`src/rtl/decode_group_latch_pkg.sv`:
```
// decode_group_latch_pkg: shared slot record, widths and thermometer helper for the decode latch
package decode_group_latch_pkg;
    localparam int DATA_WIDTH = 32;
    localparam int RAS_W = 3;
    localparam int SLOTS = 3;
    typedef struct packed {
        logic [DATA_WIDTH-1:0] inst;
        logic [DATA_WIDTH-1:0] pc;
        logic [DATA_WIDTH-1:0] imm;
        logic                  bp;
        logic [DATA_WIDTH-1:0] pcpred;
        logic [RAS_W-1:0]      ras;
    } fetch_slot_t;
    function automatic logic [SLOTS-1:0] thermo3(input logic [1:0] n);
        return n == 2'd0 ? 3'b000 : n == 2'd1 ? 3'b001 : n == 2'd2 ? 3'b011 : 3'b111;
    endfunction
endpackage

```
`src/rtl/decode_group_latch_if.sv`:
```
// decode_group_latch_if: buffer-side handshake plus rename-side held-group view
interface decode_group_latch_if;
    import decode_group_latch_pkg::*;
    logic                                flush_i;
    logic [SLOTS-1:0]                    decode_valid_i;
    logic [SLOTS-1:0]                    decode_ready_o;
    logic [SLOTS-1:0][DATA_WIDTH-1:0]    instruction_i;
    logic [SLOTS-1:0][DATA_WIDTH-1:0]    pc_i;
    logic [SLOTS-1:0][DATA_WIDTH-1:0]    imm_i;
    logic [SLOTS-1:0]                    branch_prediction_i;
    logic [SLOTS-1:0][DATA_WIDTH-1:0]    pc_value_at_prediction_i;
    logic [RAS_W-1:0]                    ras_tos_checkpoint_i;
    logic [SLOTS-1:0]                    slot_valid_o;
    fetch_slot_t [SLOTS-1:0]             slot_o;
    logic [1:0]                          accept_count_i;
    logic [1:0]                          occupancy_o;
    modport master (
        output flush_i, decode_valid_i, instruction_i, pc_i, imm_i, branch_prediction_i,
               pc_value_at_prediction_i, ras_tos_checkpoint_i, accept_count_i,
        input  decode_ready_o, slot_valid_o, slot_o, occupancy_o
    );
    modport slave (
        input  flush_i, decode_valid_i, instruction_i, pc_i, imm_i, branch_prediction_i,
               pc_value_at_prediction_i, ras_tos_checkpoint_i, accept_count_i,
        output decode_ready_o, slot_valid_o, slot_o, occupancy_o
    );
endinterface

```
`src/rtl/decode_group_latch_compactor.sv`:
```
// decode_group_latch_compactor: shifts survivors to slot 0 and appends newly taken entries behind them
module decode_group_latch_compactor
    import decode_group_latch_pkg::*;
(
    input  fetch_slot_t [SLOTS-1:0] i_old,
    input  logic [1:0]              i_cnt,
    input  logic [1:0]              i_acc,
    input  fetch_slot_t [SLOTS-1:0] i_new,
    input  logic [1:0]              i_take,
    output fetch_slot_t [SLOTS-1:0] o_next
);
    logic [1:0] w_surv;
    assign w_surv = i_cnt - i_acc;
    // vacated slots keep stale data; validity comes from the count alone
    always_comb begin
        for (int i = 0; i < SLOTS; i++) begin
            o_next[i] = i_old[i];
            if (2'(i) < w_surv)
                o_next[i] = i_old[2'(i) + i_acc];
            else if (2'(i) - w_surv < i_take)
                o_next[i] = i_new[2'(i) - w_surv];
        end
    end
endmodule

```
`src/rtl/decode_group_latch.sv`:
```
// decode_group_latch: 3-entry in-order latch between instruction buffer pop and decode/rename
module decode_group_latch
    import decode_group_latch_pkg::*;
(
    input logic                 clk,
    input logic                 reset,
    decode_group_latch_if.slave bus
);
    logic [1:0]              r_cnt;
    fetch_slot_t [SLOTS-1:0] r_slot;
    fetch_slot_t [SLOTS-1:0] w_new;
    fetch_slot_t [SLOTS-1:0] w_next;
    logic [1:0]              w_acc;
    logic [1:0]              w_free;
    logic [1:0]              w_take;
    logic [SLOTS-1:0]        w_hit;
    assign w_acc  = bus.flush_i ? 2'd0 : (bus.accept_count_i > r_cnt ? r_cnt : bus.accept_count_i);
    assign w_free = 2'd3 - r_cnt + w_acc;
    assign bus.decode_ready_o = (reset || bus.flush_i) ? 3'b000 : thermo3(w_free);
    assign w_hit  = bus.decode_valid_i & bus.decode_ready_o;
    // only the contiguous low run of valid&ready is popped
    assign w_take = !w_hit[0] ? 2'd0 : !w_hit[1] ? 2'd1 : !w_hit[2] ? 2'd2 : 2'd3;
    always_comb begin
        for (int i = 0; i < SLOTS; i++)
            w_new[i] = '{inst: bus.instruction_i[i], pc: bus.pc_i[i], imm: bus.imm_i[i],
                         bp: bus.branch_prediction_i[i], pcpred: bus.pc_value_at_prediction_i[i],
                         ras: bus.ras_tos_checkpoint_i};
    end
    decode_group_latch_compactor u_compactor (
        .i_old  (r_slot),
        .i_cnt  (r_cnt),
        .i_acc  (w_acc),
        .i_new  (w_new),
        .i_take (w_take),
        .o_next (w_next)
    );
    always_ff @(posedge clk) begin
        if (reset) begin
            r_cnt  <= 2'd0;
            r_slot <= '0;
        end else if (bus.flush_i) begin
            r_cnt  <= 2'd0;
        end else begin
            r_cnt  <= r_cnt - w_acc + w_take;
            r_slot <= w_next;
        end
    end
    assign bus.slot_valid_o = thermo3(r_cnt);
    assign bus.occupancy_o  = r_cnt;
    assign bus.slot_o       = r_slot;
endmodule
```
`src/flat_wrapper.sv`:
```
// flat-port wrapper written by rule: the top's interface ports become plain ports
module decode_group_latch_flat import decode_group_latch_pkg::*;
  (clk, reset, bus_flush_i, bus_decode_valid_i, bus_instruction_i, bus_pc_i, bus_imm_i, bus_branch_prediction_i, bus_pc_value_at_prediction_i, bus_ras_tos_checkpoint_i, bus_accept_count_i, bus_decode_ready_o, bus_slot_valid_o, bus_slot_o, bus_occupancy_o);
  decode_group_latch_if bus_i ();
  input logic clk;
  input logic reset;
  input wire logic [$bits(bus_i.flush_i)-1:0] bus_flush_i;
  input wire logic [$bits(bus_i.decode_valid_i)-1:0] bus_decode_valid_i;
  input wire logic [$bits(bus_i.instruction_i)-1:0] bus_instruction_i;
  input wire logic [$bits(bus_i.pc_i)-1:0] bus_pc_i;
  input wire logic [$bits(bus_i.imm_i)-1:0] bus_imm_i;
  input wire logic [$bits(bus_i.branch_prediction_i)-1:0] bus_branch_prediction_i;
  input wire logic [$bits(bus_i.pc_value_at_prediction_i)-1:0] bus_pc_value_at_prediction_i;
  input wire logic [$bits(bus_i.ras_tos_checkpoint_i)-1:0] bus_ras_tos_checkpoint_i;
  input wire logic [$bits(bus_i.accept_count_i)-1:0] bus_accept_count_i;
  output wire logic [$bits(bus_i.decode_ready_o)-1:0] bus_decode_ready_o;
  output wire logic [$bits(bus_i.slot_valid_o)-1:0] bus_slot_valid_o;
  output wire logic [$bits(bus_i.slot_o)-1:0] bus_slot_o;
  output wire logic [$bits(bus_i.occupancy_o)-1:0] bus_occupancy_o;
  assign bus_i.flush_i = bus_flush_i;
  assign bus_i.decode_valid_i = bus_decode_valid_i;
  assign bus_i.instruction_i = bus_instruction_i;
  assign bus_i.pc_i = bus_pc_i;
  assign bus_i.imm_i = bus_imm_i;
  assign bus_i.branch_prediction_i = bus_branch_prediction_i;
  assign bus_i.pc_value_at_prediction_i = bus_pc_value_at_prediction_i;
  assign bus_i.ras_tos_checkpoint_i = bus_ras_tos_checkpoint_i;
  assign bus_i.accept_count_i = bus_accept_count_i;
  assign bus_decode_ready_o = bus_i.decode_ready_o;
  assign bus_slot_valid_o = bus_i.slot_valid_o;
  assign bus_slot_o = bus_i.slot_o;
  assign bus_occupancy_o = bus_i.occupancy_o;
  decode_group_latch u_core (.clk(clk), .reset(reset), .bus(bus_i));
endmodule
```
`config.mk`:
```
export PLATFORM = ihp-sg13g2
export DESIGN_NAME = decode_group_latch_flat
export DESIGN_NICKNAME = d
export VERILOG_FILES = /design/src/rtl/decode_group_latch_pkg.sv /design/src/rtl/decode_group_latch_if.sv /design/src/rtl/decode_group_latch_compactor.sv /design/src/rtl/decode_group_latch.sv /design/src/flat_wrapper.sv
export SDC_FILE = /design/constraint.sdc
export NUM_CORES = 2
export LEC_CHECK = 0
export ABC_AREA = 0
export BUFFER_PORTS_ARGS = -buffer_cell sg13g2_buf_4
export CAP_MARGIN = 20
export CORE_ASPECT_RATIO = 0.9
export CORE_MARGIN = 24
export CORE_UTILIZATION = 25
export DETAILED_ROUTE_END_ITERATION = 16
export HOLD_SLACK_MARGIN = 0.1
export SYNTH_ARGS = -nofsm -noshare
export SYNTH_HDL_FRONTEND = slang
export SYNTH_HIERARCHICAL = 1
export SYNTH_SLANG_ARGS = --single-unit
```
`constraint.sdc`:
```
create_clock -name clk -period 4.45 [get_ports clk]
set_clock_uncertainty 0.1 [all_clocks]
set_input_delay 0.2225 -clock clk [delete_from_list [all_inputs] [get_ports clk]]
set_output_delay 0.2225 -clock clk [all_outputs]
set_load 0.005 [all_outputs]
```
==> reports/results.tsv <==
metric	value	unit
setup_slack	0.564	ns
cts_buffer_depth	3	
drt_iter0_markers	4971	
routed_via_density	6.77	
worstSetupStartpointType	primary input	
ant_nets	0	
cp_slowest_stage_delay	0.55	ns
core	297000	um2
critical_path_buf_inv_count	8	
numCtsBuffers	59	
drt_wl_total	301000	um
worstPathMaxFanout	8	
grt_overflow	0	
rsz0062_at_grt	no	
nFillCells	19881	
path_delay_family	buffers and inverters	
num_io_pins	802	
gr-usage-all-layers	10.5	%
antenna_found_initial	4	
die_area	355000	um2
start_util	25.3	%
hold_path_class	in2reg	
grt_pass1_vias	51158	
place.gp.congestion	0.631	
cts_max_level	3	
ir_worst_vdd	8100	uV
dp_hpwl	249000	um
setup_violations	0	
yosys-top-cells-area	dfrbpq_1 26%, a221oi_1 10%, a21oi_1 10%	
finalSetupTns	0	ns
worstPathCellList	dlygate4sd3_1 -> buf_4 -> buf_1 -> nor2b_1 -> and2_1 -> buf_1 -> xor2_1 -> buf_1 -> xnor2_1 -> and2_1 -> buf_4 -> buf_2 -> buf_1 -> a221oi_1 -> nand2b_1 -> a21oi_1	
cts_sinks	398	
slew_viol_final	0	
synth_area_leader_cell	dfrbpq_1	
status	finished, violations left	
yosysUniqueCellTypes	33	
p_leak	13.1	uW
portBuffers	801	
place_ws	0.302	ns
insertion_delay	0.33	ns
num_rows	136	
multi_input_area	46800	um2
required	4.56	ns
ys_ff_latch	398	
p_total	10700	uW
die_h	568	um
drc	0	
drv_cap	0	
drive_above_1_share	12.0	%
ctsRootBufferMaster	buf_16	
drv_fanout	1	
yosysSeqAreaShare	26.0	%
p_per_area	112	nW/um2
cts_setup_buffers	0	
arrival	3.99	ns
nets	8274	
ys_warn_count	5	
syn_area	75000	um2
placed_cell_area	90000	um2
grt_pass1_wl	423000	um
finalCritPeriodShare	87.3	%
yosysTopAreaCellShare	26.0	%
cts_tree	done	
seq_area	19500	um2
grt_max_degree	9	
final_cell_area	95500	um2
path_class	in2reg	
fin_crit	3.89	ns
area_growth	27.4	%
syn_inst	6241	
whs	0.199	ns
violations	max-fanout violations	
avgSynthCellArea	12.0	um2
hold_violations	0	
die_x	625	um
path_clk_slew	0.03	ns
vias	53401	
worst_pin_slew	1.42	ns
drt-pass1-iter-count	5	
crit_path_end_kind	flip-flop	
slew_headroom	43.2	%
wl_per_cell	38.1	um
n_tap_cell	0	
fmax	257	MHz
crit_slowest_cell	and2_1	
crit_path_frequent_cell	buf_1	
-- final timing paths --
check / cells past startpoint / to / startpoint / slack, ns
worst max register to register: 15 / u_core/bus.slot_o[280] / u_core/bus.occupancy_o[1] / 0.64
worst min register to register: 2 / u_core/bus.slot_o[4] / u_core/bus.slot_o[4] / 0.25
worst max-delay path: 16 / u_core/bus.slot_o[178] / bus_flush_i / 0.56
worst min-delay path: 6 / u_core/bus.slot_o[72] / bus_pc_i[4] / 0.20
-- repair_timing --
item                       4_1_cts  5_1_grt
hold buffers                   156        0
gates resized for setup          0        1
hold endpoints to repair       144        0
setup endpoints to repair        0        1
-- registers in the layout (all words and copies together) (netlist names) --
| name | count |
|---|---|
| u_core/bus.occupancy_o | 2 |
| u_core/bus.slot_o | 396 |
-- kinds of logic after synthesis --
group | synth area share [%]
compound gates | 28.0
xor+xnor | 0.116
buf+inv | 11.6
flops | 26.0
mux | 4.40
other cells | 0.00967
simple gates | 29.9
-- report_power, final --
part	internal, uW	switching (uW)
Sequential	5040	173
Clock	2120	1280
Combinational	984	1090
-- worst min-delay path, stage by stage --
cell and delay [ns]:
buf_4 0.08, nor2b_1 0.08, a21oi_1 0.04, a21oi_1 0.06, nand2b_1 0.04, a21oi_1 0.06
-- routing by layer --
metal	wire length [um]	track usage [%]
Metal2	129000	22.2
Metal3	152000	19.2
Metal4	17500	0.454
Metal5	1600	0.107
-- cell usage in the layout, fill, tap and decap left out, types with 5 or more instances in the layout --
cell type | Yosys | layout
buf_4 | 35 | 816
nand3_1 | 84 | 84
a21oi_1 | 833 | 833
nor2_1 | 401 | 400
nand2_1 | 882 | 882
buf_1 | 594 | 978
a22oi_1 | 49 | 49
nor4_1 | 132 | 132
nor3_1 | 216 | 216
dfrbpq_1 | 398 | 398
and2_1 | 139 | 139
buf_16 | 1 | 66
inv_1 | 218 | 218
buf_2 | 140 | 45
buf_8 | 58 | 9
nor2b_1 | 219 | 219
tiehi | 1 | 398
antennanp | 0 | 5
nand2b_1 | 402 | 402
o21ai_1 | 572 | 572
mux2_1 | 182 | 182
and4_1 | 133 | 133
a221oi_1 | 528 | 528
dlygate4sd3_1 | 0 | 156
-- cell usage after synthesis, drive strengths merged --
| library cell | count |
|---|---|
| a21oi | 835 |
| a221oi | 528 |
| a22oi | 49 |
| and2 | 139 |
| and4 | 133 |
| buf | 828 |
| dfrbpq | 398 |
| inv | 219 |
| mux2 | 182 |
| nand2 | 882 |
| nand2b | 402 |
| nand3 | 84 |
| nand3b | 3 |
| nand4 | 1 |
| nor2 | 404 |
| nor2b | 221 |
| nor3 | 216 |
| nor4 | 132 |
| o21ai | 572 |
| or2 | 5 |
| or4 | 1 |
| tiehi | 1 |
| xnor2 | 4 |
| xor2 | 2 |
-- per-stage QoR --
| step | util, % | std cells |
|---|---|---|
| finish | 32.2 | 7886 |
| global route | 32.2 | 7882 |
| detailed placement | 30.3 | 7659 |
| CTS | 32.2 | 7881 |
| global placement | 30.3 | 7659 |
| floorplan | - | 6638 |
-- cell type report --
| cell class | count | area share [%] |
|---|---|---|
| multi-input cells | 4795 | 49.0 |
| repair buffers | 2005 | 23.2 |
| flip-flops and latches | 398 | 20.4 |
| clock buffers | 65 | 3.09 |
| tie cells | 398 | 3.02 |
| inverters | 219 | 1.25 |
| diodes | 5 | 0.0285 |
| clock inverters | 1 | 0.00760 |
(Power assumes the default switching activity.)
